File: src/rtl/ctrl_pkg.sv
`default_nettype none
// ============================================================================
// Module   : ctrl_pkg
// Brief    : Shared types and constants for the ktc32 multicycle sequencer:
//            opcode and state encodings, instruction classes, ALU op codes.
//            Optional feature macro: CTRL_ILLEGAL_TRAP_EN (adds the TRAP state).
// Revision : 1.0 - initial release
// ============================================================================
package ctrl_pkg;

  typedef enum logic [3:0] {
    OP_ADD  = 4'h0,
    OP_SUB  = 4'h1,
    OP_AND  = 4'h2,
    OP_OR   = 4'h3,
    OP_SLT  = 4'h4,
    OP_ADDI = 4'h5,
    OP_LW   = 4'h6,
    OP_SW   = 4'h7,
    OP_BEQ  = 4'h8,
    OP_BNE  = 4'h9,
    OP_JMP  = 4'hA
  } opcode_e;

  typedef enum logic [2:0] {
    S_IDLE   = 3'd0,
    S_DECODE = 3'd1,
    S_EXEC   = 3'd2,
    S_MEM    = 3'd3,
    S_WB     = 3'd4
`ifdef CTRL_ILLEGAL_TRAP_EN
    ,
    S_TRAP   = 3'd5
`endif
  } state_e;

  typedef enum logic [2:0] {
    CLS_ALU     = 3'd0,
    CLS_LOAD    = 3'd1,
    CLS_STORE   = 3'd2,
    CLS_BEQ     = 3'd3,
    CLS_BNE     = 3'd4,
    CLS_JUMP    = 3'd5,
    CLS_ILLEGAL = 3'd6
  } iclass_e;

  localparam logic [2:0] ALU_AND = 3'b000;
  localparam logic [2:0] ALU_OR  = 3'b001;
  localparam logic [2:0] ALU_ADD = 3'b010;
  localparam logic [2:0] ALU_SUB = 3'b110;
  localparam logic [2:0] ALU_SLT = 3'b111;

endpackage
`default_nettype wire

File: src/rtl/ctrl_dec.sv
`default_nettype none
// ============================================================================
// Module   : ctrl_dec
// Brief    : Purely combinational opcode decoder. Produces the EXEC-phase ALU
//            routing and the instruction class used by the sequencer.
// Revision : 1.0 - initial release
// ============================================================================
module ctrl_dec
  import ctrl_pkg::*;
(
  input  logic [3:0] opcode,
  output logic [2:0] alucontrol,
  output logic       op_swap,
  output logic       srcb_imm,
  output iclass_e    iclass
);

  // Opcode to ALU routing and class; anything unlisted is illegal.
  always_comb begin
    alucontrol = ALU_AND;
    op_swap    = 1'b0;
    srcb_imm   = 1'b0;
    iclass     = CLS_ILLEGAL;
    case (opcode)
      OP_ADD:  begin alucontrol = ALU_ADD; iclass = CLS_ALU; end
      // ALU computes srcb-srca, so swapping yields rs-rt
      OP_SUB:  begin alucontrol = ALU_SUB; op_swap = 1'b1; iclass = CLS_ALU; end
      OP_AND:  begin alucontrol = ALU_AND; iclass = CLS_ALU; end
      OP_OR:   begin alucontrol = ALU_OR;  iclass = CLS_ALU; end
      OP_SLT:  begin alucontrol = ALU_SLT; op_swap = 1'b1; iclass = CLS_ALU; end
      OP_ADDI: begin alucontrol = ALU_ADD; srcb_imm = 1'b1; iclass = CLS_ALU; end
      OP_LW:   begin alucontrol = ALU_ADD; srcb_imm = 1'b1; iclass = CLS_LOAD; end
      OP_SW:   begin alucontrol = ALU_ADD; srcb_imm = 1'b1; iclass = CLS_STORE; end
      OP_BEQ:  begin alucontrol = ALU_SUB; iclass = CLS_BEQ; end
      OP_BNE:  begin alucontrol = ALU_SUB; iclass = CLS_BNE; end
      OP_JMP:  begin iclass = CLS_JUMP; end
      default: ;
    endcase
  end

endmodule
`default_nettype wire

File: src/rtl/ctrl_fsm.sv
`default_nettype none
// ============================================================================
// Module   : ctrl_fsm
// Brief    : Multicycle control sequencer for the ktc32 datapath. Accepts one
//            instruction per valid/ready handshake and walks it through
//            DECODE, EXEC, MEM and WB, driving ALU routing and enables.
//            Optional feature macro: CTRL_ILLEGAL_TRAP_EN (illegal opcodes
//            lock the sequencer in TRAP until reset; otherwise they are NOPs).
// Revision : 1.0 - initial release
// ============================================================================
module ctrl_fsm
  import ctrl_pkg::*;
#(
  parameter int XLEN = 32
) (
  input  logic            clk,
  input  logic            rst_n,
  input  logic            instr_valid,
  input  logic [XLEN-1:0] instr,
  output logic            instr_ready,
  input  logic            zero,
  input  logic            mem_ready,
  output logic [2:0]      alucontrol,
  output logic            op_swap,
  output logic            srcb_imm,
  output logic            reg_we,
  output logic            wb_mem,
  output logic            mem_re,
  output logic            mem_we,
  output logic            pc_we,
  output logic            illegal
);

  state_e     state;
  state_e     state_next;
  logic [3:0] opcode;
  logic [2:0] dec_alucontrol;
  logic       dec_op_swap;
  logic       dec_srcb_imm;
  iclass_e    iclass;

  // Only the opcode field matters to the sequencer; fold the rest away.
  logic unused_instr_bits;
  assign unused_instr_bits = ^instr[XLEN-5:0];

  ctrl_dec u_dec (
    .opcode     (opcode),
    .alucontrol (dec_alucontrol),
    .op_swap    (dec_op_swap),
    .srcb_imm   (dec_srcb_imm),
    .iclass     (iclass)
  );

  // State register; reset aborts any in-flight instruction immediately.
  always_ff @(posedge clk or negedge rst_n) begin
    if (!rst_n) state <= S_IDLE;
    else        state <= state_next;
  end

  // Opcode is captured only on a completed handshake.
  always_ff @(posedge clk or negedge rst_n) begin
    if (!rst_n)                               opcode <= 4'h0;
    else if (instr_valid && state == S_IDLE) opcode <= instr[XLEN-1 -: 4];
  end

  // Next-state sequencing.
  always_comb begin
    state_next = state;
    case (state)
      S_IDLE:   if (instr_valid) state_next = S_DECODE;
      S_DECODE: begin
        if (iclass == CLS_ILLEGAL) begin
`ifdef CTRL_ILLEGAL_TRAP_EN
          state_next = S_TRAP;
`else
          state_next = S_IDLE;
`endif
        end else begin
          state_next = S_EXEC;
        end
      end
      S_EXEC: begin
        case (iclass)
          CLS_ALU:             state_next = S_WB;
          CLS_LOAD, CLS_STORE: state_next = S_MEM;
          default:             state_next = S_IDLE;
        endcase
      end
      S_MEM:    if (mem_ready) state_next = (iclass == CLS_LOAD) ? S_WB : S_IDLE;
      S_WB:     state_next = S_IDLE;
`ifdef CTRL_ILLEGAL_TRAP_EN
      S_TRAP:   state_next = S_TRAP;
`endif
      default:  state_next = S_IDLE;
    endcase
  end

  // Output decode from state and latched opcode; ALU routing holds EXEC..WB.
  always_comb begin
    instr_ready = (state == S_IDLE);
    alucontrol  = ALU_AND;
    op_swap     = 1'b0;
    srcb_imm    = 1'b0;
    reg_we      = 1'b0;
    wb_mem      = 1'b0;
    mem_re      = 1'b0;
    mem_we      = 1'b0;
    pc_we       = 1'b0;
    illegal     = 1'b0;
    if (state == S_EXEC || state == S_MEM || state == S_WB) begin
      alucontrol = dec_alucontrol;
      op_swap    = dec_op_swap;
      srcb_imm   = dec_srcb_imm;
    end
    if (state == S_EXEC) begin
      case (iclass)
        CLS_BEQ:  pc_we = zero;
        CLS_BNE:  pc_we = ~zero;
        CLS_JUMP: pc_we = 1'b1;
        default:  pc_we = 1'b0;
      endcase
    end
    if (state == S_MEM) begin
      mem_re = (iclass == CLS_LOAD);
      mem_we = (iclass == CLS_STORE);
    end
    if (state == S_WB) begin
      reg_we = 1'b1;
      wb_mem = (iclass == CLS_LOAD);
    end
`ifdef CTRL_ILLEGAL_TRAP_EN
    illegal = (state == S_TRAP);
`endif
  end

endmodule
`default_nettype wire
File: config.mk
export PLATFORM = ihp-sg13g2
export DESIGN_NAME = ctrl_fsm
export DESIGN_NICKNAME = d
export VERILOG_FILES = /design/src/rtl/ctrl_pkg.sv /design/src/rtl/ctrl_dec.sv /design/src/rtl/ctrl_fsm.sv
export SDC_FILE = /design/constraint.sdc
export NUM_CORES = 1
export LEC_CHECK = 0
export BUFFER_PORTS_ARGS = -buffer_cell sg13g2_buf_2
export CAP_MARGIN = 20
export CORE_AREA = 22 22 85 88
export CTS_BUF_LIST = sg13g2_buf_16
export DETAILED_ROUTE_END_ITERATION = 8
export DIE_AREA = 0 0 107 110
export SYNTH_ARGS = -nofsm -noshare
export SYNTH_HDL_FRONTEND = slang
export SYNTH_SLANG_ARGS = --single-unit
File: constraint.sdc
create_clock -name clk -period 1 [get_ports clk]
set_clock_uncertainty 0.05 [all_clocks]
set_input_delay 0.05 -clock clk [delete_from_list [all_inputs] [get_ports clk]]
set_output_delay 0.05 -clock clk [all_outputs]
set_load 0.03 [all_outputs]
==> run_results.csv, run 1 <==
group,metric,value,unit
cells_and_area,finish.utilization,0.335,
placed_design,io_buffers,19,
routing,first_iter_violations,18,
synthesis,syn_area_per_cell,15.6,um2
synthesis,synth_area_leaders,"dfrbpq_1, nor3_2, mux2_1",
floorplan,tap_cells,0,
synthesis,synth_commonest_cells,"dfrbpq_1, nor2_1, inv_1, nor3_2, nand2_1",
routing,via_per_inst,5.41,
critical_path,cp-end-kind,"primary output",
sta,worst_pin_slew,0.151,ns
grt,antenna_found_initial,0,
critical_path,cp.buffers_inverters,1,
cells_and_area,final_area,1360,um2
routing,dr_total_vias,487,
critical_path,crit_chain,"nor2b_2 -> nor2_2 -> nor4_2 -> buf_2",
synthesis,ys_warn_count,1,
synthesis,yosysSeqAreaShare,0.359,
floorplan,num_rows,17,
floorplan,start_util,0.236,
floorplan,dieArea,11800,um2
clocking,ctsHoldBuffers,0,
synthesis,synthFlopType,"dfrbpq_1",
critical_path,cp.arrival,0.86,ns
synthesis,synth_area,954,um2
synthesis,yosysUniqueCellTypes,20,
flow_run,drv_cap,0,
cells_and_area,layout-drive-gt1-share,0.533,
cells_and_area,n_fill_cell,283,
pwr,irDropWorstVdd,0.00904,V
critical_path,max_stage_delay,0.20,ns
placed_design,place.gp.congestion,0.503,
sta,drv_fanout,0,
floorplan,die_y,110,um
critical_path,path_class,"register to primary output",
sta,rsz0062_at_grt,"yes",
sta,slew_headroom,0.940,
clocking,cts_tree,"built",
critical_path,critPathRequiredTime,0.90,ns
grt,grt-ovfl-total,0,
synthesis,synth_top_area_frac,0.359,
clocking,clock_path_buffers,2,
sta,drv_slew,0,
critical_path,cp-start-kind,"register",
sta,hold_violations,0,
synthesis,yosysTopAreaCell,"dfrbpq_1",
cells_and_area,n_antenna_cell,0,
synthesis,netlist_instances,61,
sta,fin_tns_setup,0,ns
clocking,numCtsBuffers,3,
sta,final.period_utilization,0.963,
cells_and_area,nets,128,
sta,setup_viol,0,
routing,ant_nets,0,
sta,fmax,1040,MHz
pwr,power_density,1520,nW/um2
routing,drt_wl_total,2080,um
clocking,cts_sinks,7,
routing,wl_per_cell,23.1,um
clocking,htree_levels,1,
clocking,clock_latency,0.12,ns
placed_design,dp_hpwl,1680,um
grt,grt_pass1_wl,3050,um
pwr,p_leak,175,nW
cells_and_area,fin_cells,90,
sta,whs,0.0741,ns
critical_path,crit_fanout,5,
sta,layout_min_cycle_time,0.963,ns
clocking,ctsRootBufferMaster,"buf_16",
placed_design,placed_area,1120,um2
floorplan,die_width,107,um
routing,drc,0,
cells_and_area,final-seq-area,350,um2
critical_path,critPathSlowestCell,"dfrbpq_2",
grt,grt_pass1_vias,513,
floorplan,core-area,4040,um2
routing,drtPass1Iterations,4,
cells_and_area,multiInputGateArea,552,um2
floorplan,pin_count,49,
critical_path,crit_family,"simple AND/OR/NAND/NOR gates",
clocking,clk_pin_slew,0.02,ns
cells_and_area,areaGrowthSynthToFinish,42.0,%
synthesis,syn_nets,98,
synthesis,synth_seq_cells,7,
grt,grt_max_degree,8,
min_path,hp-class,"primary input to register",
grt,grt_usage,0.0256,
outcome,status,"completed",
placed_design,dp_cells,82,
## report_power, final
group,internal [mW],switching (mW)
Combinational,0.350,0.469
Clock,0.438,0.109
Sequential,0.563,0.130
## kinds of logic (layout without fill, tap and decap cells)
| family | Yosys count | in the layout | share of synthesized area |
|---|---|---|---|
| buffers and inverters | 10 | 39 | 0.101 |
| xor gates and xnor gates | 3 | 3 | 0.0456 |
| DFF | 7 | 7 | 0.359 |
| AOI/OAI and AO/OA | 6 | 6 | 0.0608 |
| other | 1 | 1 | 0.00761 |
| and+or+nand+nor | 30 | 30 | 0.350 |
| muxes | 4 | 4 | 0.0761 |
## repair_timing
action,CTS,global route
resized for setup,1,10
setup buffers,2,2
pin swaps,2,4
endpoints found under the setup margin,2,9
endpoints found under the hold margin,0,0
## placed cells by master (no fill, tap or decap), drive strengths merged
cell    netlist  routed
inv           6       7
buf           4      32
nand2         7       7
a22oi         2       2
nor3          9       9
mux2          4       4
dfrbpq        7       7
xnor2         3       3
a21oi         2       2
tielo         1       1
o21ai         2       2
nor4          5       5
nor2b         1       1
nor2          8       8
## per-stage QoR
| stage | total power, mW | setup WS (ns) |
|---|---|---|
| floorplan | 1.28 | -0.0114 |
| global placement | 1.40 | 0.130 |
| detailed placement | 1.42 | 0.115 |
| CTS | 1.99 | 0.00170 |
| global route | 2.17 | -0.0165 |
| finish | 2.06 | 0.0366 |
## per-layer routing
layer,global-route usage,wire [um],up-vias,share of wire
Metal1,-,-,267,-
Metal4,0,10,0,0.0048
Metal2,0.0507,963,218,0.46
Metal3,0.0513,1110,2,0.53
Metal5,0,0,-,0
## worst paths after layout
path | from | to | slack [ns] | cells past startpoint
worst min-delay path | instr[28] | opcode[0] | 0.07 | 2
min in group asynchronous | rst_n | opcode[0] | 0.12 | 1
max in group asynchronous | rst_n | state[2] | 0.76 | 1
worst min register to register | opcode[0] | opcode[0] | 0.32 | 1
worst max-delay path | state[1] | srcb_imm | 0.04 | 4
worst max register to register | opcode[1] | state[2] | 0.10 | 5
## layout make-up
class,count,area share
inverter,6,0.0254
sequential,7,0.258
tie,1,0.00535
multi-input combinational,43,0.407
timing repair buffer,29,0.199
clock inverter,1,0.00402
clock buffer,3,0.100
## state kept, by name, indices dropped and copies added, names as in the netlist
register	count
opcode	4
state	3
(Power assumes the default switching activity.)
==> run 2: changes to the inputs <==
CORE_AREA = not set   (was 22 22 85 88)
CORE_MARGIN = 22   (was not set)
CORE_UTILIZATION = 26   (was not set)
DIE_AREA = not set   (was 0 0 107 110)
SYNTH_HIERARCHICAL = 1   (was not set)
==> run 2 against run 1 <==
Against the previous run:
- the run now ends with negative setup slack unresolved
- combinational power up 100%
- final area up 28%
- fmax down 18%
- core utilization up 7.1 points
- synthesized area up 21%
- hold slack better by 0.0070 ns
- critical endpoint is now pc_we
- first-iteration DRC count rose to 2.6 times the previous value
- total power up 41%
- highest routed layer unchanged
- critical path type unchanged
==> run_results.csv, run 2 <==
group,metric,value,unit
sta,final.period_utilization,1.18,
routing,wl_metal4,111,um
clocking,clk_pin_slew,0.02,ns
cells_and_area,top_regs,"opcode x4, state x3",
placed_design,pre_cts_slack,-0.0587,ns
grt,antenna_found_initial,0,
routing,drtPass1Iterations,4,
critical_path,path_class,"register to primary output",
critical_path,crit_fanout,4,
sta,drv_slew,0,
clocking,cts_sinks,7,
outcome,violations,"negative setup slack",
clocking,numCtsBuffers,3,
min_path,hold_end,"opcode[0]",
critical_path,reg2reg_slack,-0.17,ns
grt,grt_pass1_wl,4220,um
pwr,p_int,1.85,mW
grt,grt-ovfl-total,0,
critical_path,cp-start-kind,"register",
clocking,ctsRootBufferMaster,"buf_16",
critical_path,r2r-end,"state[1]",
sta,drv_fanout,0,
synthesis,yosysTopAreaCell,"dfrbpq_1",
synthesis,synth_seq_cells,7,
critical_path,cp-end-kind,"primary output",
synthesis,ys_warn_count,4,
sta,slew_headroom,0.941,
synthesis,syn_nets,121,
sta,layout_min_cycle_time,1.18,ns
floorplan,start_util,0.270,
pwr,p_clk_frac,0.187,
critical_path,critPathRequiredTime,0.90,ns
routing,first_iter_violations,46,
cells_and_area,top_register,"opcode",
outcome,status,"finished with violations",
synthesis,netlist_instances,84,
placed_design,place.gp.congestion,0.526,
floorplan,die_width,111,um
pwr,p_leak,169,nW
floorplan,num_rows,17,
pwr,irDropWorstVdd,0.0138,V
cells_and_area,areaGrowthSynthToFinish,50.3,%
floorplan,core-area,4260,um2
cells_and_area,n_fill_cell,281,
min_path,hold_path.startpoint,"instr[28]",
min_path,hp-class,"primary input to register",
sta,setup_viol,9,
critical_path,r2r_start,"opcode[1]",
floorplan,dieArea,12200,um2
floorplan,pin_count,49,
placed_design,io_buffers,19,
clocking,clock_path_buffers,2,
routing,drc,0,
synthesis,syn_area_per_cell,13.7,um2
routing,dr_total_vias,704,
routing,wl_per_cell,20.8,um
sta,worst_pin_slew,0.147,ns
routing,drt-metal2-wl,1560,um
sta,hold_violations,0,
synthesis,synth_area,1150,um2
critical_path,cp.arrival,1.08,ns
clocking,clock_latency,0.12,ns
synthesis,synth_area_leaders,"dfrbpq_1, mux2_1, nor3_1",
flow_run,drv_cap,0,
cells_and_area,final_cell_mix,"buf_2, buf_1, o21ai_1",
critical_path,r2r_cells,10,
cells_and_area,layout-drive-gt1-share,0.398,
cells_and_area,final_common_cell,"buf_2",
cells_and_area,n_antenna_cell,0,
routing,drt_wl_total,2760,um
synthesis,yosysUniqueCellTypes,27,
routing,via_per_inst,5.29,
cells_and_area,largest_reg_flops,4,
synthesis,synthFlopType,"dfrbpq_1",
clocking,htree_levels,1,
sta,rsz0062_at_grt,"yes",
grt,grt_max_degree,9,
clocking,ctsHoldBuffers,0,
pwr,power_density,1680,nW/um2
grt,grt_usage,0.0312,
floorplan,die_y,111,um
pwr,switching_share,0.364,
synthesis,synth_top_area_frac,0.298,
sta,layout_setup_ws,-0.176,ns
routing,ant_nets,0,
sta,fmax,850,MHz
grt,grt_pass1_vias,693,
synthesis,yosysSeqAreaShare,0.298,
clocking,cts_tree,"built",
placed_design,dp_hpwl,2230,um
pwr,comb_power_share,0.569,
floorplan,tap_cells,0,
cells_and_area,nets,171,
pwr,finalPower,2.91,mW
min_path,hold_depth,2,
pwr,net-switching-power,1.06,mW
synthesis,synth_commonest_cells,"nor2_1, nor3_1, dfrbpq_1, o21ai_1, a21oi_1",
routing,metal3_wirelength,1100,um
pwr,power_frac_seq,0.245,
-- run 2: stage by stage --
stage / cells / cell area [um2] / util / setup TNS [ns] / hold WS [ns]
global route: 133 / 1730 / 0.406 / -1.81 / 0.0730
finish: 133 / 1730 / 0.406 / -0.932 / 0.0811
global placement: 122 / 1440 / 0.339 / -0.181 / 0.198
detailed placement: 122 / 1440 / 0.339 / -0.221 / 0.202
floorplan: 84 / 1180 / - / -0.164 / 0.0970
CTS: 131 / 1650 / 0.387 / -1.14 / 0.0777
-- run 2: worst max path at each step --
stage	startpoint	to	slack, ns	cells after the start
after floorplan	opcode[3]	state[1]	-0.06	7
after global placement	opcode[1]	pc_we	-0.05	8
after detailed placement	opcode[2]	wb_mem	-0.06	8
after CTS	opcode[1]	pc_we	-0.19	9
after global routing	opcode[1]	state[1]	-0.28	10
final	opcode[1]	pc_we	-0.18	8
-- run 2: timing repair --
item                                    4_1_cts  5_1_grt
setup buffers                                 5        2
hold endpoints to repair                      0        0
endpoints found under the setup margin       10       12
pin swaps                                     4        3
resized for setup                             5       14
-- run 2: area by class of cell --
type                            count  area [um2]  area share
Sequential cell                     7         352       0.204
Multi-Input combinational cell     66         733       0.424
Inverter                            6        43.5      0.0252
Clock inverter                      1        5.44     0.00315
Clock buffer                        3         136      0.0787
Timing Repair Buffer               49         452       0.261
Tie cell                            1        7.26     0.00420
-- run 2: worst max-delay path: stages (launching register included) --
cell      delay, ns
dfrbpq_2       0.19
nor2_2         0.07
buf_1          0.10
a21oi_2        0.08
buf_1          0.11
o21ai_1        0.13
a21oi_2        0.08
nor3_2         0.10
buf_8          0.11
-- run 2: cells by family after synthesis --
group | synth area share
XOR/XNOR | 0.0379
buffers and inverters | 0.106
other | 0.00631
flip-flops | 0.298
AND/OR/NAND/NOR | 0.336
multiplexers | 0.0789
AO/OA/AOI/OAI | 0.137
-- run 2: routing by layer --
metal / vias up / share of wire / track usage
Metal5: - / 0 / 0
Metal4: 0 / 0.040 / 0
Metal3: 21 / 0.40 / 0.0457
Metal2: 299 / 0.56 / 0.0839
Metal1: 384 / - / -
-- run 2: power by group through the flow --
stage	logic [mW]	registers, mW	clock network (mW)
floorplan	1.02	0.686	0
global route	1.81	0.729	0.569
finish	1.65	0.712	0.543
global placement	1.36	0.700	0
detailed placement	1.40	0.704	0
CTS	1.50	0.705	0.546
==> run 3: changes to the inputs <==
RECOVER_POWER = 25   (was not set)
REMOVE_ABC_BUFFERS = 1   (was not set)
==> run 3 against run 2 <==
Against the previous run:
- the run still ends with negative setup slack unresolved
- clock-buffer cell count unchanged
- global-route usage up 0.25 points
- final cell count up 3.0%
- routed wire length up 7.5%
- die area unchanged
- total power up 9.8%
- first-iteration DRC count up 15%
- final area up 9.5%
- sequential cell count unchanged
- critical path type unchanged
==> run_results.csv, run 3 (synthesized netlist as in run 2, its figures left out) <==
group,metric,value,unit
sta,layout_min_cycle_time,1.21,ns
sta,fmax,824,MHz
critical_path,cp.arrival,1.11,ns
routing,first_iter_violations,53,
placed_design,placed_area,1390,um2
routing,drt_wl_total,2970,um
routing,wl_per_cell,21.7,um
critical_path,cp-start-kind,"register",
floorplan,core-area,4260,um2
critical_path,max_stage_delay,0.20,ns
critical_path,cp-end-kind,"primary output",
sta,rsz0062_at_grt,"yes",
routing,drc,0,
routing,ant_nets,0,
sta,hold_violations,0,
flow_run,drv_cap,0,
cells_and_area,top_regs,"opcode x4, state x3",
clocking,ctsHoldBuffers,0,
cells_and_area,final_cell_mix,"buf_1, buf_2, buf_8",
routing,via_per_inst,5.34,
critical_path,path_class,"register to primary output",
min_path,hold_end,"opcode[3]",
sta,final.period_utilization,1.21,
clocking,cts_tree,"built",
cells_and_area,largest_reg_flops,4,
floorplan,dieArea,12200,um2
cells_and_area,n_fill_cell,280,
pwr,p_leak,160,nW
clocking,cts_sinks,7,
placed_design,place.gp.congestion,0.540,
critical_path,r2r_cells,8,
critical_path,reg2reg_slack,-0.19,ns
critical_path,critPathSlowestCell,"dfrbpq_2",
grt,grt_usage,0.0337,
routing,drtPass1Iterations,4,
sta,layout_setup_ws,-0.213,ns
clocking,ctsRootBufferMaster,"buf_16",
floorplan,die_width,111,um
critical_path,r2r-end,"state[1]",
cells_and_area,nets,175,
cells_and_area,top_register,"opcode",
sta,slew_headroom,0.919,
pwr,p_int,2.04,mW
grt,grt-ovfl-total,0,
floorplan,die_y,111,um
floorplan,start_util,0.270,
pwr,net-switching-power,1.16,mW
floorplan,num_rows,17,
sta,drv_slew,0,
clocking,clock_latency,0.12,ns
critical_path,crit_fanout,4,
pwr,comb_power_share,0.607,
cells_and_area,final_common_cell,"buf_1",
min_path,hold_path.startpoint,"instr[31]",
sta,whs,0.0777,ns
pwr,p_clk_frac,0.171,
cells_and_area,final_area,1890,um2
sta,fin_tns_setup,-0.979,ns
routing,dr_total_vias,732,
cells_and_area,layout-drive-gt1-share,0.438,
grt,grt_pass1_vias,720,
pwr,switching_share,0.362,
pwr,power_frac_seq,0.222,
min_path,hp-class,"primary input to register",
cells_and_area,areaGrowthSynthToFinish,64.7,%
clocking,clk_pin_slew,0.02,ns
critical_path,crit_top_cell,"a21oi_2",
sta,worst_pin_slew,0.204,ns
cells_and_area,n_antenna_cell,0,
outcome,violations,"negative setup slack",
critical_path,crit_chain,"nor2_2 -> buf_2 -> a21oi_2 -> buf_1 -> o21ai_1 -> a21oi_2 -> nor3_2 -> buf_8",
critical_path,r2r_start,"opcode[1]",
grt,grt_max_degree,9,
grt,antenna_found_initial,0,
pwr,power_density,1690,nW/um2
min_path,hold_depth,2,
placed_design,dp_hpwl,2090,um
pwr,finalPower,3.19,mW
clocking,clock_path_buffers,2,
cells_and_area,fin_cells,137,
sta,drv_fanout,0,
pwr,irDropWorstVdd,0.0193,V
outcome,status,"finished with violations",
critical_path,critPathRequiredTime,0.90,ns
clocking,numCtsBuffers,3,
floorplan,tap_cells,0,
clocking,htree_levels,1,
critical_path,startpoint,"opcode[1]",
placed_design,dp_cells,119,
floorplan,pin_count,49,
placed_design,io_buffers,19,
sta,setup_viol,7,
grt,grt_pass1_wl,4620,um
## run 3: changes by cell type in the layout (fill, tap and decap cells not counted), sizes merged
cell and delta:
buf +4
## run 3: what timing repair did
action                                  in CTS  in global routing
pin swaps                                   12                  7
resized for setup                           23                 18
setup buffers                               11                  5
endpoints found under the setup margin      12                 12
## run 3: per-layer routing
layer   vias to the layer above  track usage  wire (um)
Metal5                        -            0          0
Metal4                        0            0         40
Metal3                        6       0.0501       1230
Metal2                      332       0.0898       1700
Metal1                      394            -          -
## run 3: power groups by stage
| stage | Sequential [mW] | Combinational, mW | Clock [mW] |
|---|---|---|---|
| floorplan | 0.716 | 0.827 | 0 |
| CTS | 0.704 | 1.65 | 0.546 |
| global placement | 0.676 | 1.31 | 0 |
| global route | 0.724 | 2.11 | 0.562 |
| finish | 0.709 | 1.94 | 0.546 |
| detailed placement | 0.677 | 1.34 | 0 |
## run 3: worst max-delay path by stage
stage,endpoint,slack [ns]
2_1_floorplan,pc_we,-0.24
3_3_place_gp,state[1],-0.12
3_5_place_dp,state[1],-0.16
4_1_cts,pc_we,-0.16
5_1_grt,pc_we,-0.30
6_report,pc_we,-0.21
## run 3: metrics by stage
step	utilization	worst slack [ns]
3_5_place_dp	0.327	-0.160
5_1_grt	0.445	-0.301
6_report	0.445	-0.213
4_1_cts	0.410	-0.163
3_3_place_gp	0.327	-0.115
2_1_floorplan	-	-0.236
## run 3: final cells by class
| cell class | count | area [um2] | area share |
|---|---|---|---|
| multi-input combinational | 66 | 753 | 0.398 |
| clock buffer | 3 | 136 | 0.0718 |
| timing repair buffer | 53 | 588 | 0.310 |
| inverter | 6 | 50.8 | 0.0268 |
| clock inverter | 1 | 5.44 | 0.00287 |
| sequential | 7 | 354 | 0.187 |
| tie | 1 | 7.26 | 0.00383 |
## run 3: worst max-delay path: cells and delay by family, from the launching register on
kind,cells,cell delay [ns]
and+or+nand+nor,2,0.19
DFF,1,0.20
AOI/OAI and AO/OA,3,0.30
buffers and inverters,3,0.31
